**config.mk**
```make
export PLATFORM = ihp-sg13g2
export DESIGN_NAME = phase_measure
export DESIGN_NICKNAME = d
export VERILOG_FILES = /design/src/rtl/phase_measure_pkg.sv /design/src/rtl/pps_sync_edge.sv /design/src/rtl/phase_measure.sv
export SDC_FILE = /design/constraint.sdc
export NUM_CORES = 1
export LEC_CHECK = 0
export ABC_AREA = 1
export CORE_ASPECT_RATIO = 0.9
export CORE_MARGIN = 20
export CORE_UTILIZATION = 40
export CTS_CLUSTER_SIZE = 8
export DETAILED_ROUTE_END_ITERATION = 16
export DONT_BUFFER_PORTS = 1
export RECOVER_POWER = 100
export SYNTH_ARGS = -nofsm -noshare
export SYNTH_HDL_FRONTEND = slang
export SYNTH_HIERARCHICAL = 1
export SYNTH_SLANG_ARGS = --single-unit
```
**constraint.sdc**
```tcl
create_clock -name CLK_SYS -period 2.25 [get_ports CLK_SYS]
set_input_delay 0.3375 -clock CLK_SYS [delete_from_list [all_inputs] [get_ports CLK_SYS]]
set_output_delay 0.3375 -clock CLK_SYS [all_outputs]
set_load 0.01 [all_outputs]
```
**src/rtl/phase_measure_pkg.sv**
```systemverilog
// Shared definitions for the PPS interval measurement block and its PID consumer.
package phase_measure_pkg;

  // Default width of the interval counter and of Measure_Phase.
  localparam int unsigned CNT_W_DEFAULT = 24;

  // Nominal CLK_SYS cycles per PPS period, used by the downstream PID loop.
  localparam int unsigned NOMINAL_CYCLES = 1_000_000;

  // Measurement state machine.
  typedef enum logic [1:0] {
    ST_ARM  = 2'd0,
    ST_RUN  = 2'd1,
    ST_LOST = 2'd2
  } state_e;

endpackage

```
**src/rtl/pps_sync_edge.sv**
```systemverilog
// Two-flop synchronizer for the asynchronous PPS input plus a third stage
// used for rising-edge detection; edge_pulse is high for one cycle per edge.
module pps_sync_edge (
  input  logic clk,
  input  logic rst,
  input  logic pps_async,
  output logic edge_pulse
);

  logic s1_q, s1_d;
  logic s2_q, s2_d;
  logic s3_q, s3_d;

  // Next-state of the shift chain.
  always_comb begin
    s1_d = pps_async;
    s2_d = s1_q;
    s3_d = s2_q;
  end

  // Synchronizer and delay stage registers.
  always_ff @(posedge clk) begin
    if (rst) begin
      s1_q <= 1'b0;
      s2_q <= 1'b0;
      s3_q <= 1'b0;
    end else begin
      s1_q <= s1_d;
      s2_q <= s2_d;
      s3_q <= s3_d;
    end
  end

  // Rising edge: synchronized level is high, delayed copy still low.
  always_comb begin
    edge_pulse = s2_q & ~s3_q;
  end

endmodule

```
**src/rtl/phase_measure.sv**
```systemverilog
// Measures the CLK_SYS cycle count between consecutive accepted GPS PPS edges
// and flags loss of the reference after TIMEOUT_CYCLES without an edge.
// Optional feature: define PPS_HOLDOFF_EN to ignore edges arriving less than
// HOLDOFF_CYCLES after the previous accepted edge.
module phase_measure
  import phase_measure_pkg::*;
#(
  parameter int unsigned CNT_W          = CNT_W_DEFAULT,
  parameter int unsigned TIMEOUT_CYCLES = 1_500_000,
  parameter int unsigned HOLDOFF_CYCLES = 500_000
) (
  input  logic             CLK_SYS,
  input  logic             CLK_RST,
  input  logic             GPS_PPS,
  output logic [CNT_W-1:0] Measure_Phase,
  output logic             Measure_Done,
  output logic             Pps_Lost
);

  state_e           state_q, state_d;
  logic [CNT_W-1:0] cnt_q, cnt_d;
  logic [CNT_W-1:0] phase_q, phase_d;
  logic             done_q, done_d;
  logic             lost_q, lost_d;

  logic             pps_edge;
  logic [CNT_W-1:0] cnt_inc;
  logic             timeout;
  logic             holdoff_ok;

  pps_sync_edge u_sync (
    .clk        (CLK_SYS),
    .rst        (CLK_RST),
    .pps_async  (GPS_PPS),
    .edge_pulse (pps_edge)
  );

  // cnt_inc is the elapsed cycle count including the current cycle, so an
  // edge seen here reports exactly the edge-to-edge spacing; saturates at all ones.
  always_comb begin
    cnt_inc = (&cnt_q) ? cnt_q : cnt_q + CNT_W'(1);
    timeout = 32'(cnt_inc) >= TIMEOUT_CYCLES;
  end

  // Holdoff qualification of detected edges.
`ifdef PPS_HOLDOFF_EN
  always_comb begin
    holdoff_ok = 32'(cnt_inc) >= HOLDOFF_CYCLES;
  end
`else
  always_comb begin
    holdoff_ok = 1'b1;
  end
`endif

  // Measurement state machine and output next-state logic.
  always_comb begin
    state_d = state_q;
    cnt_d   = cnt_q;
    phase_d = phase_q;
    done_d  = 1'b0;
    lost_d  = lost_q;
    unique case (state_q)
      ST_ARM, ST_LOST: begin
        lost_d = 1'b1;
        cnt_d  = '0;
        if (pps_edge) begin
          state_d = ST_RUN;
        end
      end
      ST_RUN: begin
        cnt_d = cnt_inc;
        // Edge takes priority over a coinciding timeout.
        if (pps_edge && holdoff_ok) begin
          phase_d = cnt_inc;
          cnt_d   = '0;
          done_d  = 1'b1;
          lost_d  = 1'b0;
        end else if (timeout) begin
          state_d = ST_LOST;
          cnt_d   = '0;
          lost_d  = 1'b1;
        end
      end
      default: begin
        state_d = ST_ARM;
        cnt_d   = '0;
        lost_d  = 1'b1;
      end
    endcase
  end

  // State, counter and output registers.
  always_ff @(posedge CLK_SYS) begin
    if (CLK_RST) begin
      state_q <= ST_ARM;
      cnt_q   <= '0;
      phase_q <= '0;
      done_q  <= 1'b0;
      lost_q  <= 1'b1;
    end else begin
      state_q <= state_d;
      cnt_q   <= cnt_d;
      phase_q <= phase_d;
      done_q  <= done_d;
      lost_q  <= lost_d;
    end
  end

  always_comb begin
    Measure_Phase = phase_q;
    Measure_Done  = done_q;
    Pps_Lost      = lost_q;
  end

endmodule

```
# After elaboration in Yosys (flattened, before gate mapping)
# Index checks and enable logic that the tools add are counted.
classes:
  n_eq_ne: 5
  mux: 8
  order_cmp: 1
  addsub: 1
  reduce_logical: 8
  bitwise_logic: 3
op_table:
  columns: ["cell", "count"]
  rows:
  - ["adder 24 x 1 -> 24 bit (second input constant)", 1]
  - [">= comparator 24 x 21 -> 1 bit (second input constant)", 1]
  - ["two-way mux 24 bit", 1]
  - ["AND reduction 24 bit", 1]
  - ["two-way mux 2 bit", 3]
  - ["!= test 2 bit (second input constant)", 3]
  - ["case mux 2 bit (2 select lines)", 1]
  - ["OR reduction 2 bit", 2]
  - ["OR reduction 4 bit", 1]
  - ["two-way mux 1 bit", 3]
  - ["AND reduction 3 bit", 1]
  - ["equality test 2 x 1 -> 1 bit (second input constant)", 1]
  - ["equality test 2 bit (second input constant)", 1]
  - ["zero test 2 bit", 1]
  - ["inverter 1 bit", 2]
  - ["AND reduction 2 bit", 1]
  - ["nonzero test 2 bit", 1]
  - ["AND 1 bit", 1]
totals:
  ff_bits: 55
  wordCells: 34

# Longest topological paths before layout
# Gate-level depths: netlist of run 1.
depth:
  word_depth: 6
  depth_mapped: 20
  depth_no_buf: 19

# Cells and area by module
# Netlist of run 1, hierarchy kept.
by_module_without_submodules:
  columns: ["mod", "seq_area_each_um2", "cells_each", "area_per_inst_um2", "n_inst"]
  rows:
  - ["phase_measure", 2547.4, 274, 4648.3, 1]
  - ["pps_sync_edge", 147.0, 11, 223.2, 1]

# Worst setup path before layout of run 1
# No wires, ideal clock.
synth_timing:
  path_type: "flip-flop to flip-flop"
  from: "register cnt_q[1]"
  to: "register cnt_q[9]"
  arrival_time_ps: 1762
  setup_ps: 131
  path_stages_with_launch: 21
  path_slack_ps: 357
  t_required_ps: 2119
  n_path_buf: 3
  cell_sequence: "dfrbpq_1 > nand2_2 > nor3_2 > nand3_1 > nor3_2 > nand3_1 > nor3_2 > buf_8 > inv_2 > nand2_2 > nand2_1 > nor2_1 > nand2_1 > nand2_1 > nand2_1 > nand2_1 > nand2_2 > nand3_1 > buf_8 > buf_16 > nor3_1"
synth_between:
  elab_chain_len: 4
  elab_cells_between_ends: 5
  classes_between: "add/sub (1); order compare (1); mux (1); reduce/logical (2)"
synth_rtl:
  columns: ["element", "line", "rtl"]
  rows:
  - ["from (decl)", "phase_measure.sv:21", "logic [CNT_W-1:0] cnt_q, cnt_d;"]
  - ["from (signal assigned)", "phase_measure.sv:103", "cnt_q <= cnt_d;"]
  - ["adder 24 x 1 -> 24 bit or AND reduction 24 bit (tied branches)", "phase_measure.sv:41", "cnt_inc = (&cnt_q) ? cnt_q : cnt_q + CNT_W'(1);"]
  - ["two-way mux 24 bit *", "phase_measure.sv:41", null]
  - [">= comparator 24 x 21 -> 1 bit", "phase_measure.sv:42", "timeout = 32'(cnt_inc) >= TIMEOUT_CYCLES;"]
  - ["OR reduction 4 bit (no line)", null, null]
# Mark *: on every way between the ends. The rest lies on a longest branch, timed or not.
# A chain may end at the register's enable or synchronous reset.

# Worst setup path in the final report of run 1
layout_timing:
  from: "register cnt_q[1]"
  to: "register lost_q (netlist: Pps_Lost)"
layout_between:
  elab_chain_len: 4
  elab_cells_between_ends: 5
  classes_between: "add/sub (1); order compare (1); mux (1); reduce/logical (2)"
layout_rtl:
  columns: ["element", "line", "rtl"]
  rows:
  - ["adder 24 x 1 -> 24 bit or AND reduction 24 bit (tied branches)", "phase_measure.sv:41", null]
  - ["two-way mux 24 bit *", "phase_measure.sv:41", null]
  - [">= comparator 24 x 21 -> 1 bit *", "phase_measure.sv:42", null]
  - ["nonzero test 2 bit (no line) *", null, null]
  - ["to (signal assigned)", "phase_measure.sv:106", "lost_q <= lost_d;"]
  - ["to (decl)", "phase_measure.sv:24", "logic lost_q, lost_d;"]
# Marked as above.

==> results of run 1 <==
final cells by class:
type	instances	share of cell area, %
sequential	55	50.7
tie	58	7.92
multi-input combinational	179	30.7
timing repair buffer	29	4.57
clock inverter	1	0.102
inverter	34	3.58
clock buffer	9	2.46
cell families (layout without fill, tap and decap cells):
family                    after synthesis  after routing
other                                   3             58
xor gates and xnor gates                7              7
AOI/OAI and AO/OA                      61             61
and+or+nand+nor                       111            111
buffers and inverters                  48             73
DFF                                    55             55
through the flow:
| step | cells | area (µm²) | hold WS, ns |
|---|---|---|---|
| final | 365 | 5320 | 0.148 |
| after global routing | 365 | 5320 | 0.119 |
| after CTS | 358 | 5360 | 0.136 |
| after detailed placement | 348 | 5230 | 0.244 |
| after global placement | 348 | 5230 | 0.240 |
| after floorplan | 340 | 5270 | 0.240 |
sequential cells by signal, summed over array words and instances (netlist names):
register       cells
Measure_Done       1
Pps_Lost           1
cnt_q             24
Measure_Phase     24
state_q            2
u_sync/s2_q        1
u_sync/s1_q        1
u_sync/s3_q        1
worst reg2reg max path, delay by kind of cell (launching register included):
family        cells  stage delay [ns]
simple gates     14             1.23
buf+inv           4             0.49
flops             1             0.20
repair_timing:
item,in CTS,in global routing
resized for setup,0,7
endpoints found under the setup margin,0,23
setup buffers,0,7
placed cells by master (no fill, tap or decap):
cell type / Yosys / routed
sg13g2_a21oi_1: 32 / 32
sg13g2_a22oi_1: 6 / 6
sg13g2_and3_1: 2 / 2
sg13g2_buf_1: 10 / 25
sg13g2_buf_2: 0 / 1
sg13g2_buf_4: 0 / 11
sg13g2_buf_8: 2 / 1
sg13g2_dfrbpq_1: 55 / 55
sg13g2_inv_1: 30 / 32
sg13g2_inv_2: 3 / 3
sg13g2_nand2_1: 30 / 29
sg13g2_nand2_2: 4 / 5
sg13g2_nand2b_1: 6 / 6
sg13g2_nand3_1: 7 / 7
sg13g2_nor2_1: 26 / 29
sg13g2_nor2_2: 6 / 3
sg13g2_nor2b_1: 1 / 1
sg13g2_nor3_1: 8 / 23
sg13g2_nor3_2: 21 / 6
sg13g2_o21ai_1: 23 / 23
sg13g2_tiehi: 2 / 55
sg13g2_tielo: 1 / 3
sg13g2_xnor2_1: 4 / 4
sg13g2_xor2_1: 3 / 3
worst paths after layout:
path	slack [ns]	to	depth (start not counted)
worst max register to register	0.23	Pps_Lost$_SDFFE_PP1P_	18
worst min register to register	0.26	u_sync/s2_q$_SDFF_PP0_	2
worst max-delay path	0.23	Pps_Lost$_SDFFE_PP1P_	18
worst min-delay path	0.15	u_sync/s3_q$_SDFF_PP0_	1
power by group:
part	switching, mW	internal, mW
logic	0.0235	0.00552
registers	0.00412	1.32
clock network	0.197	0.149
total	0.225	1.48
routing by layer:
layer | wire length (µm) | global-route usage [%] | vias to the layer above
Metal1 | - | - | 1072
Metal4 | 51 | 0 | 0
Metal3 | 3160 | 7.53 | 14
Metal5 | 0 | 0 | -
Metal2 | 3720 | 10.2 | 771
==> out/summary.md, run 1 <==
Of the available clock period, the critical path in the final layout requires 89.6%. The synthesized netlist occupies a cell area of 0.00487 mm². The worst setup path is of the flip-flop to flip-flop kind.

The logs give 3050 µV for the worst ir drop on vdd and 0 for the final number of hold-violating endpoints. Together, buffers and inverters on the worst path number 4. During tapcell insertion the tool placed 0 well taps. The type of element launching the critical path is a flip-flop.

Dividing the detail-routed via count by the number of cells gives 5.09. The critical-path cell with the highest stage delay is sg13g2_nor3_2. Buffers inserted during clock tree synthesis total 9.

At the later pin of the worst-skew pair, clock insertion delay measures 0.24 ns. The total power density per cell area was 320 mW/mm²; the worst clock skew was 0.00439 ns. The die is 145 µm tall. Relative to the synthesized area, the layout overhead comes to 9.16%. The layout has 688 filler cells. The number of max-fanout violations in the final report was 0; the first-pass GRT wire length was 11.1 mm. The synthesized area per cell came out at 17.1 µm². For the worst slack after detailed placement, the log shows 0.136 ns. Setup repair after global routing left no endpoint under its margin. Across the run, the number of max-cap violations was 0. The number of max-slew violations in the final report was 0; the slew at the pin closest to its max-slew limit was 0.210 ns.

The number of antenna diodes in the final layout is 0. The relative slew slack came out at 91.6%. The netlist uses 24 different library cells. The die covers 0.0226 mm².

Setup slack closes at 0.233 ns. The final layout contains 369 nets. The post-detailed-routing wire length is 6.93 mm.

The proportion of synthesized area in mux cells was 0%. The width of the die came out at 156 µm. The most instantiated flip-flop cell in the synthesis netlist is sg13g2_dfrbpq_1. After synthesis, the largest area contributor takes up 55.3% of total cell area. The tools report the via count as 1857. The tools report the area of the placeable core as 0.0114 mm².

The largest single stage delay on the critical path is 0.21 ns. Reg-to-reg critical path startpoint: cnt_q[1]$_SDFF_PP0_. For the worst setup path, the data required time is 2.37 ns.

The startpoint identified for the worst hold timing path is CLK_RST. The simple-gate share of the synthesized area works out to 22.2%. The commonest cells after synthesis are sg13g2_dfrbpq_1 (55), sg13g2_a21oi_1 (32), sg13g2_inv_1 (30), sg13g2_nand2_1 (30), sg13g2_nor2_1 (26). The beginning of the critical path is cnt_q[1]$_SDFF_PP0_. The congestion estimate from routability-driven global placement came to 0.478.

The count of synthesis-stage warnings from yosys came out at 4. Static timing analysis puts the maximum clock frequency at 496 MHz. The count of buffers added on input and output ports is 0.

The main combinational cell family by area after synthesis was simple AND/OR/NAND/NOR gates. The via count of the first global-routing pass was 1882; the first-iteration detailed-routing DRC count was 67. The initialized floorplan defines 26 standard-cell rows.

TritonCTS built the clock tree. After global routing the overflow that remains totals 0. The worst setup path is captured at a flip-flop. The cell type with the highest aggregate area in the netlist is sg13g2_dfrbpq_1. The most common cell in the netlist is sg13g2_dfrbpq_1. The leakage dissipation is 397 nW, and the setup violation total in the final timing report is 0. In the final layout, flip-flops and latches occupy 0.00269 mm². The maximum fanout encountered on the critical timing path works out to 8.

In this run the remaining antenna-violating nets after routing total 0. Cells fill 46.6% of the core in the end. Summing all multi-input logic gate instances after layout gives 0.00163 mm². The tools report the number of sinks on the clock net as 55. The completed layout was analyzed and its total power is 1.70 mW. For this run, design rule violations remaining after detail routing come to 0. The number of ports placed on the die boundary came out at 29.

The run finished with clean final reports. In the final layout, the share of cells above drive strength 1 is 8.22%. Synthesized-area fraction occupied by ao, oa, aoi and oai cells: 11.6%.

The sequential cell area fraction in the yosys report was 55.3%. The number of antenna violations at the first check in global routing is 0, and the maximum number of pins on one net before global-route repair is 9. The post-CTS clock slew at the launch and capture registers of the worst setup and hold paths is 0.05 ns, and the maximum buffer depth of the clock tree is 2.

Flip-flop and latch count after synthesis: 55. The logs give 5.47 mm for the HPWL after detailed placement and 4 for the number of iterations in the first detailed-routing pass. Initial cell density of the core: 42.7%. The global-route usage over all layers is 4.37%. Setup total negative slack on the finished layout was measured at 0 ns. The final period demand of the worst path works out to 2.02 ns.

In this design, the largest share of critical-path delay is due to simple AND/OR/NAND/NOR gates. The critical path goes through nand2_2, nor3_2, nand3_1, nor3_2, buf_1, nand3_1, nor3_2, buf_8, buf_1, nor2_1, nor2b_1, nand2_1, nand2_1, nand2_2, nand3_1, buf_4, nor2_1, nor2_1. After Yosys synthesis, XOR and XNOR cells account for 2.09% of the synthesized area. The clock tree synthesis step divided the H-tree into 3 levels.

The average routed wire per standard cell works out to 19.0 µm. The number of hold buffers added after CTS was 0. In the post-synthesis netlist, the biggest area contributors are sg13g2_dfrbpq_1 (55%), sg13g2_nor3_2 (7.0%), sg13g2_a21oi_1 (6.0%), sg13g2_nand2_1 (4.5%), sg13g2_o21ai_1 (4.3%).

The cell sitting at the root of the clock tree is a sg13g2_buf_4. The worst hold path belongs to the class input pin to flip-flop. The synthesized instance count is 285, and the arrival time at the worst endpoint is 2.14 ns.
(Power assumes the default switching activity.)
==> inputs of run 2 (changes only) <==
Settings changed: CORE_ASPECT_RATIO 0.9 to 0.5, PLACE_DENSITY set to 0.56.
==> run 2 against run 1 <==
Net effect: fmax decreased by 0.62%; sequential share of layout area decreased by 1.7 points; critical path type unchanged; final cell count down 0.27%.
==> out/summary.md, run 2 (same netlist as run 1, synthesis figures left out) <==
The maximum buffer depth of the clock tree is 2 (unchanged). The tools report the number of max-fanout violations in the final report as 0 (unchanged). Worst ir drop on vdd: 4850 µV (+59%).

The max-cap check violation count is 0 (unchanged). The total area of multi-input combinational cells is 0.00175 mm² (+6.9%). The width of the die is 196 µm (+25%), and the timing-limited maximum frequency is 493 MHz (-0.62%). The tools report the area taken by flip-flops and latches as 0.00269 mm² (unchanged). TritonCTS built the clock tree.

The worst setup path is captured at a flip-flop. Worst clock skew: 0.00339 ns (-0.000997 ns). The run gives 374 nW (-5.7%) as the leakage dissipation.

The run gives 0 (unchanged) as the number of max-slew violations in the final report. For the HPWL after detailed placement, the log shows 5.97 mm (+9.1%). The tools report the number of inserted diodes as 0 (unchanged). The logs give 0 ns (unchanged) for the final total negative setup slack and 4.64% (+0.27 points) for the global-route usage over all layers. Slew at the pin closest to its max-slew limit: 0.277 ns (+0.0670 ns). The via count of the first global-routing pass was 2082 (+11%); the die boundary height was 118 µm (-18%).

The total number of H-tree levels came out at 3 (unchanged). The worst register-to-register path begins at cnt_q[1]$_SDFF_PP0_. Via count: 1893 (+1.9%). The first-iteration detailed-routing DRC count was 68 (+1.5%). In this run the clock root is driven by a sg13g2_buf_8.

The flow ran to the end, and the final reports show no timing, DRC or antenna violations. The post-CTS clock slew at the launch and capture registers of the worst setup and hold paths is 0.03 ns (-0.02 ns). The fill cell instance count of the final layout came out at 645 (-6.3%).

The total power density per cell area came out at 343 mW/mm² (+7.3%). Critical path start-end classification: flip-flop to flip-flop. The tools report the number of sinks on the clock net as 55 (unchanged).

The min-delay analysis places its worst path in the category input pin to flip-flop. The run gives 0 (unchanged) as the number of hold buffers added after CTS. The smallest hold slack was 0.208 ns (+0.0597 ns).

The ratio of cells with drive above 1 in the final layout was 13.5% (+5.2 points). The maximum fanout encountered on the critical timing path was 7 (-1); the number of ports placed on the die boundary was 29 (unchanged). Leaving out fill and tap cells, the most frequent cells in the layout are sg13g2_dfrbpq_1 (55), sg13g2_tiehi (55), sg13g2_a21oi_1 (32), sg13g2_inv_1 (31), sg13g2_nand2_1 (29). The logs give 0 (unchanged) for the number of well taps and 89.0% (-2.7 points) for the relative slew slack. The maximum number of pins on one net before global-route repair was 9 (unchanged). The arrival time at the worst endpoint is 2.08 ns (-0.06 ns). The logs give 0 (unchanged) for the setup violation total in the final timing report and 1.89 mW (+11%) for the total power draw. The run gives 0.480 (+0.38%) as the placer's final routability congestion estimate.

The run gives 0.0837 ns (-0.0524 ns) as the worst slack after detailed placement. The tools report the aggregate global routing overflow as 0 (unchanged). The final net count is 368 (-0.27%), and the average routed wire per standard cell is 20.6 µm (+8.3%).

Number of buffers created by CTS: 9 (unchanged). The tools report the worst setup margin as 0.221 ns (-0.0125 ns). The run gives 364 (-0.27%) as the count of non-filler cells in the finished layout. The area of the die is 0.0231 mm² (+2.3%), and the number of port buffers is 0 (unchanged). In this run the most critical hold path is launched from CLK_RST.

The post-detailed-routing wire length was 7.49 mm (+8.0%); the number of iterations in the first detailed-routing pass was 4 (unchanged). The number of antenna violations at the first check in global routing came out at 0 (unchanged). Residual antenna-violating net count after detailed routing: 0 (unchanged). The final number of hold-violating endpoints was 0 (unchanged). The growth of design area from synthesis to finish is 13.0%, and the area of the placeable core is 0.0112 mm² (-2.2%). Number of instances in the placed design: 352 (+1.1%). STA classifies the critical path startpoint as a flip-flop. The initial cell density of the core is 43.6% (+0.94 points). Final period demand of the worst path: 2.03 ns (+0.0125 ns). The ratio of routed vias to standard cells came out at 5.20 (+2.2%).

The detailed-route DRC error count was 0 (unchanged). Setup repair after global routing could not meet its margin everywhere. The run gives 12.1 mm (+8.9%) as the first-pass GRT wire length. The share of the clock period used by the worst path works out to 90.2% (+0.55 points). The worst endpoint required time was 2.30 ns (-0.07 ns); the row count was 19 (-27%). The clock latency reported for the late side of the worst-skew pair came out at 0.18 ns (-0.06 ns).

The tools report the beginning of the critical path as cnt_q[1]$_SDFF_PP0_.
## run 2: changes by cell type in the layout (fill, tap and decap cells not counted), sizes merged
cell / before / now
buf: 38 / 37
## run 2: path summary, 6_finish.rpt
path / end / slack [ns] / cells after the start
worst max-delay path: cnt_q[5]$_SDFF_PP0_ / 0.22 / 20
worst min-delay path: u_sync/s3_q$_SDFF_PP0_ / 0.21 / 1
worst max register to register: cnt_q[5]$_SDFF_PP0_ / 0.22 / 20
worst min register to register: u_sync/s2_q$_SDFF_PP0_ / 0.25 / 2
## run 2: stage by stage
step,utilization (%),area [µm²]
detailed placement,47.1,5260
global route,49.3,5500
floorplan,-,5270
finish,49.3,5500
CTS,49.1,5480
global placement,47.1,5260
## run 2: timing repair
action / 4_1_cts / 5_1_grt
endpoints found under the setup margin: 0 / 22
setup buffers: 0 / 2
resized for setup: 0 / 5
## run 2: layout make-up
cell class / instances / area share, %
sequential: 55 / 48.9
timing repair buffer: 28 / 4.19
multi-input combinational: 179 / 31.7
tie: 58 / 7.65
clock buffer: 9 / 3.86
clock inverter: 1 / 0.0989
inverter: 34 / 3.56
## run 2: worst max-delay path, cell delays in order (launching register included)
cell	delay, ns
sg13g2_dfrbpq_1	0.19
sg13g2_nand2_2	0.08
sg13g2_nor3_2	0.12
sg13g2_nand3_1	0.14
sg13g2_nor3_2	0.16
sg13g2_buf_1	0.11
sg13g2_nand2_2	0.07
sg13g2_nor2_2	0.08
sg13g2_nand3_1	0.10
sg13g2_nand2_1	0.07
sg13g2_nand2_2	0.05
sg13g2_nand2_1	0.04
sg13g2_nor2_1	0.04
sg13g2_nand2_1	0.04
sg13g2_nand2_1	0.05
sg13g2_nand2_1	0.04
sg13g2_nand2_1	0.06
sg13g2_nand2_2	0.04
sg13g2_nand3_1	0.17
sg13g2_buf_4	0.16
sg13g2_nor3_1	0.09
## run 2: power breakdown
group          switching, mW  internal [mW]  total, mW
clock network          0.230          0.296      0.525
registers            0.00435           1.33       1.33
logic                 0.0259        0.00605     0.0320
## run 2: routing by layer
metal	wire (µm)	part of all wire, %	vias up	track usage (%)
Metal1	-	-	1073	-
Metal2	3870	52	810	10.3
Metal3	3590	48	10	8.45
Metal4	34	0.45	0	0
Metal5	0	0	-	0
==> inputs of run 3 (changes only) <==
Settings changed: CORE_ASPECT_RATIO 0.5 to unset.
==> run 3 against run 2 <==
Net effect: sequential power hardly changed; combinational power down 2%; clock skew is 0.0017 ns higher; first-iteration DRC count rose by 7.4%; fmax shrank 4.0%; highest routed layer unchanged.
==> out/summary.md, run 3 (same netlist as run 1, synthesis figures left out) <==
The tools report the endpoint kind of the worst setup timing path as a flip-flop. The die boundary height was 150 µm (+27%). The run gives 2 (unchanged) as the maximum buffer depth of the clock tree. The total power density per cell area is 302 mW/mm² (-12%), and the utilization after layout is 48.6% (-0.70 points). The tools report the total non-filler cell area in the finished layout as 0.00565 mm² (+2.7%).

For the routed length on Metal3, the log shows 3.19 mm (-11%). The worst setup margin came out at 0.136 ns (-0.0851 ns). The aggregate global routing overflow was 0 (unchanged). The run gives 29 (unchanged) as the number of ports placed on the die boundary.

The buffer and inverter count on the worst path works out to 3 (+1). The number of instances in the placed design came out at 350 (-0.57%). The relative slew slack was 89.8% (+0.88 points); the cell area after placement was 0.00525 mm² (-0.31%).

The logs give 1922 (+1.5%) for the via count and 0 (unchanged) for the number of max-fanout violations in the final report. The run finished with clean final reports. For the first-iteration detailed-routing DRC count, the log shows 73 (+7.4%). The maximum fanout encountered on the critical timing path is 6 (-1).

The logs give 0 (unchanged) for the number of hold buffers added after CTS and 0.00270 mm² (about the same) for the area taken by flip-flops and latches. The tools report the area of the die as 0.0226 mm² (-2.3%). For the fill cell instance count of the final layout, the log shows 713 (+11%).

For the first-pass GRT wire length, the log shows 11.8 mm (-2.3%). The tools report the row count as 28 (+9). The initial cell density of the core was 41.9% (-1.7 points).

The total area of multi-input combinational cells was 0.00181 mm² (+3.5%); the global-route usage over all layers was 4.73% (+0.093 points). The tools report the maximum number of pins on one net before global-route repair as 9 (unchanged). The post-CTS clock slew at the launch and capture registers of the worst setup and hold paths is 0.05 ns (+0.02 ns), and the worst ir drop on vdd is 2520 µV (-48%). The tools report the max-cap check violation count as 0 (unchanged). Leaving out fill and tap cells, the most frequent cells in the layout are sg13g2_tiehi (55), sg13g2_dfrbpq_1 (54), sg13g2_buf_1 (35), sg13g2_inv_1 (33), sg13g2_a21oi_1 (30). The detailed-route DRC error count is 0 (unchanged), and the final period demand of the worst path is 2.11 ns (+0.0851 ns). The number of antenna violations at the first check in global routing was 0 (unchanged); the number of port buffers was 0 (unchanged). The setup violation total in the final timing report is 0 (unchanged). The via count of the first global-routing pass was 1997 (-4.1%); the total power draw was 1.71 mW (-9.8%).

The logs give 0 (unchanged) for the final number of hold-violating endpoints and 5.76 mm (-3.5%) for the HPWL after detailed placement. Type of element launching the critical path: a flip-flop. The logs give 0.479 (-0.25%) for the placer's final routability congestion estimate and 0.150 ns (-0.0582 ns) for the smallest hold slack. The library cell used most frequently in the layout, excluding fill and tap cells, is sg13g2_tiehi. The share of the clock period used by the worst path is 94.0% (+3.8 points). The ratio of cells with drive above 1 in the final layout came out at 16.4% (+2.9 points). Setup repair after global routing could not meet its margin everywhere. The largest individual stage delay along the critical path comes from the cell sg13g2_dfrbpq_1. The ratio of routed vias to standard cells was 5.07 (-2.5%). TritonCTS built the clock tree. For the leakage dissipation, the log shows 389 nW (+3.9%).

The residual antenna-violating net count after detailed routing came out at 0 (unchanged). The final total negative setup slack was 0 ns (unchanged); the register-to-register path setup slack was 0.14 ns (-0.09 ns). The run gives 0 (unchanged) as the number of well taps.

Clock root buffer: sg13g2_buf_4. The area of the placeable core is 0.0116 mm² (+4.2%), and the average routed wire per standard cell is 19.6 µm (-4.7%). The logs give 383 (+4.1%) for the final net count and 0.24 ns (+0.06 ns) for the clock latency reported for the late side of the worst-skew pair. Worst clock skew: 0.00509 ns (+0.00170 ns). The tools report the post-detailed-routing wire length as 7.43 mm (-0.80%). The slew at the pin closest to its max-slew limit is 0.255 ns (-0.0220 ns), and the worst endpoint required time is 2.36 ns (+0.06 ns).

The width of the die was 150 µm (-23%); the arrival time at the worst endpoint was 2.22 ns (+0.14 ns). The timing-limited maximum frequency was 473 MHz (-4.0%); the Metal2 layer wirelength in the final routing was 4.18 mm (+8.2%). The number of buffers created by CTS was 9 (unchanged); the number of max-slew violations in the final report was 0 (unchanged). The area growth from synthesis to layout is 16.0%.

The number of iterations in the first detailed-routing pass is 4 (unchanged). The critical path goes through nand2_2, nor3_2, nand3_1, nor3_2, buf_1, nand2_2, nor2_2, nand3_1, nand2_1, nand2_2, nand2_2, nor2_2, nand2_1, nand2_1, nand2_1, nand2_1, nand2_2, nand3_1, buf_8, buf_16, nor3_2. For the number of sinks on the clock net, the log shows 55 (unchanged). The gate family responsible for the most delay along the worst path was simple AND/OR/NAND/NOR gates. The highest cell delay on the worst timing path works out to 0.20 ns (about the same).

The class of the tightest hold or removal check was input pin to flip-flop. The tools report the worst slack after detailed placement as 0.0767 ns (-0.00707 ns). The count of non-filler cells in the finished layout was 379 (+4.1%); the total number of H-tree levels was 3 (unchanged). The critical path start-end classification is flip-flop to flip-flop. The Metal4 wire length was 50 µm (+47%); the number of inserted diodes was 0 (unchanged).
-- run 3: cell count changes in the layout (fill, tap and decap cells not counted), moves of 4 or more --
cell           before  now
sg13g2_buf_8        9    2
sg13g2_nor3_1       8    4
sg13g2_buf_1       22   35
sg13g2_nor3_2      21   25
sg13g2_buf_4        3   11
sg13g2_nor2_2       4    8
sg13g2_nor2_1      28   24
-- run 3: final timing paths --
path / from / endpoint / cells past startpoint
max: cnt_q[1]$_SDFF_PP0_ / cnt_q[7]$_SDFF_PP0_ / 21
min reg2reg: u_sync/s1_q$_SDFF_PP0_ / u_sync/s2_q$_SDFF_PP0_ / 2
min: CLK_RST / u_sync/s3_q$_SDFF_PP0_ / 1
max reg2reg: cnt_q[1]$_SDFF_PP0_ / cnt_q[7]$_SDFF_PP0_ / 21
-- run 3: what timing repair did --
item                       CTS  global route
setup endpoints to repair    0            23
setup buffers                0            19
resized for setup            0            25
-- run 3: worst register-to-register path, delay by kind of cell, from the launching register on --
family / cells / stage delay (ns)
DFF: 1 / 0.20
and+or+nand+nor: 18 / 1.47
buffers and inverters: 3 / 0.33
-- run 3: layer usage --
metal | GRT usage (%) | vias to the layer above | share of wire [%]
Metal1 | - | 1107 | -
Metal2 | 11.5 | 808 | 56
Metal3 | 7.85 | 7 | 43
Metal4 | 0 | 0 | 0.67
Metal5 | 0 | - | 0
-- run 3: power by group --
| part | internal [mW] | switching, mW |
|---|---|---|
| clock network | 0.149 | 0.198 |
| logic | 0.00608 | 0.0254 |
| registers | 1.32 | 0.00414 |
| total | 1.48 | 0.228 |
-- run 3: final cells by class --
cell class	count	share of cell area (%)
Tie cell	58	7.45
Multi-Input combinational cell	179	32.0
Clock inverter	1	0.0963
Timing Repair Buffer	43	7.13
Clock buffer	9	2.31
Sequential cell	55	47.7
Inverter	34	3.34
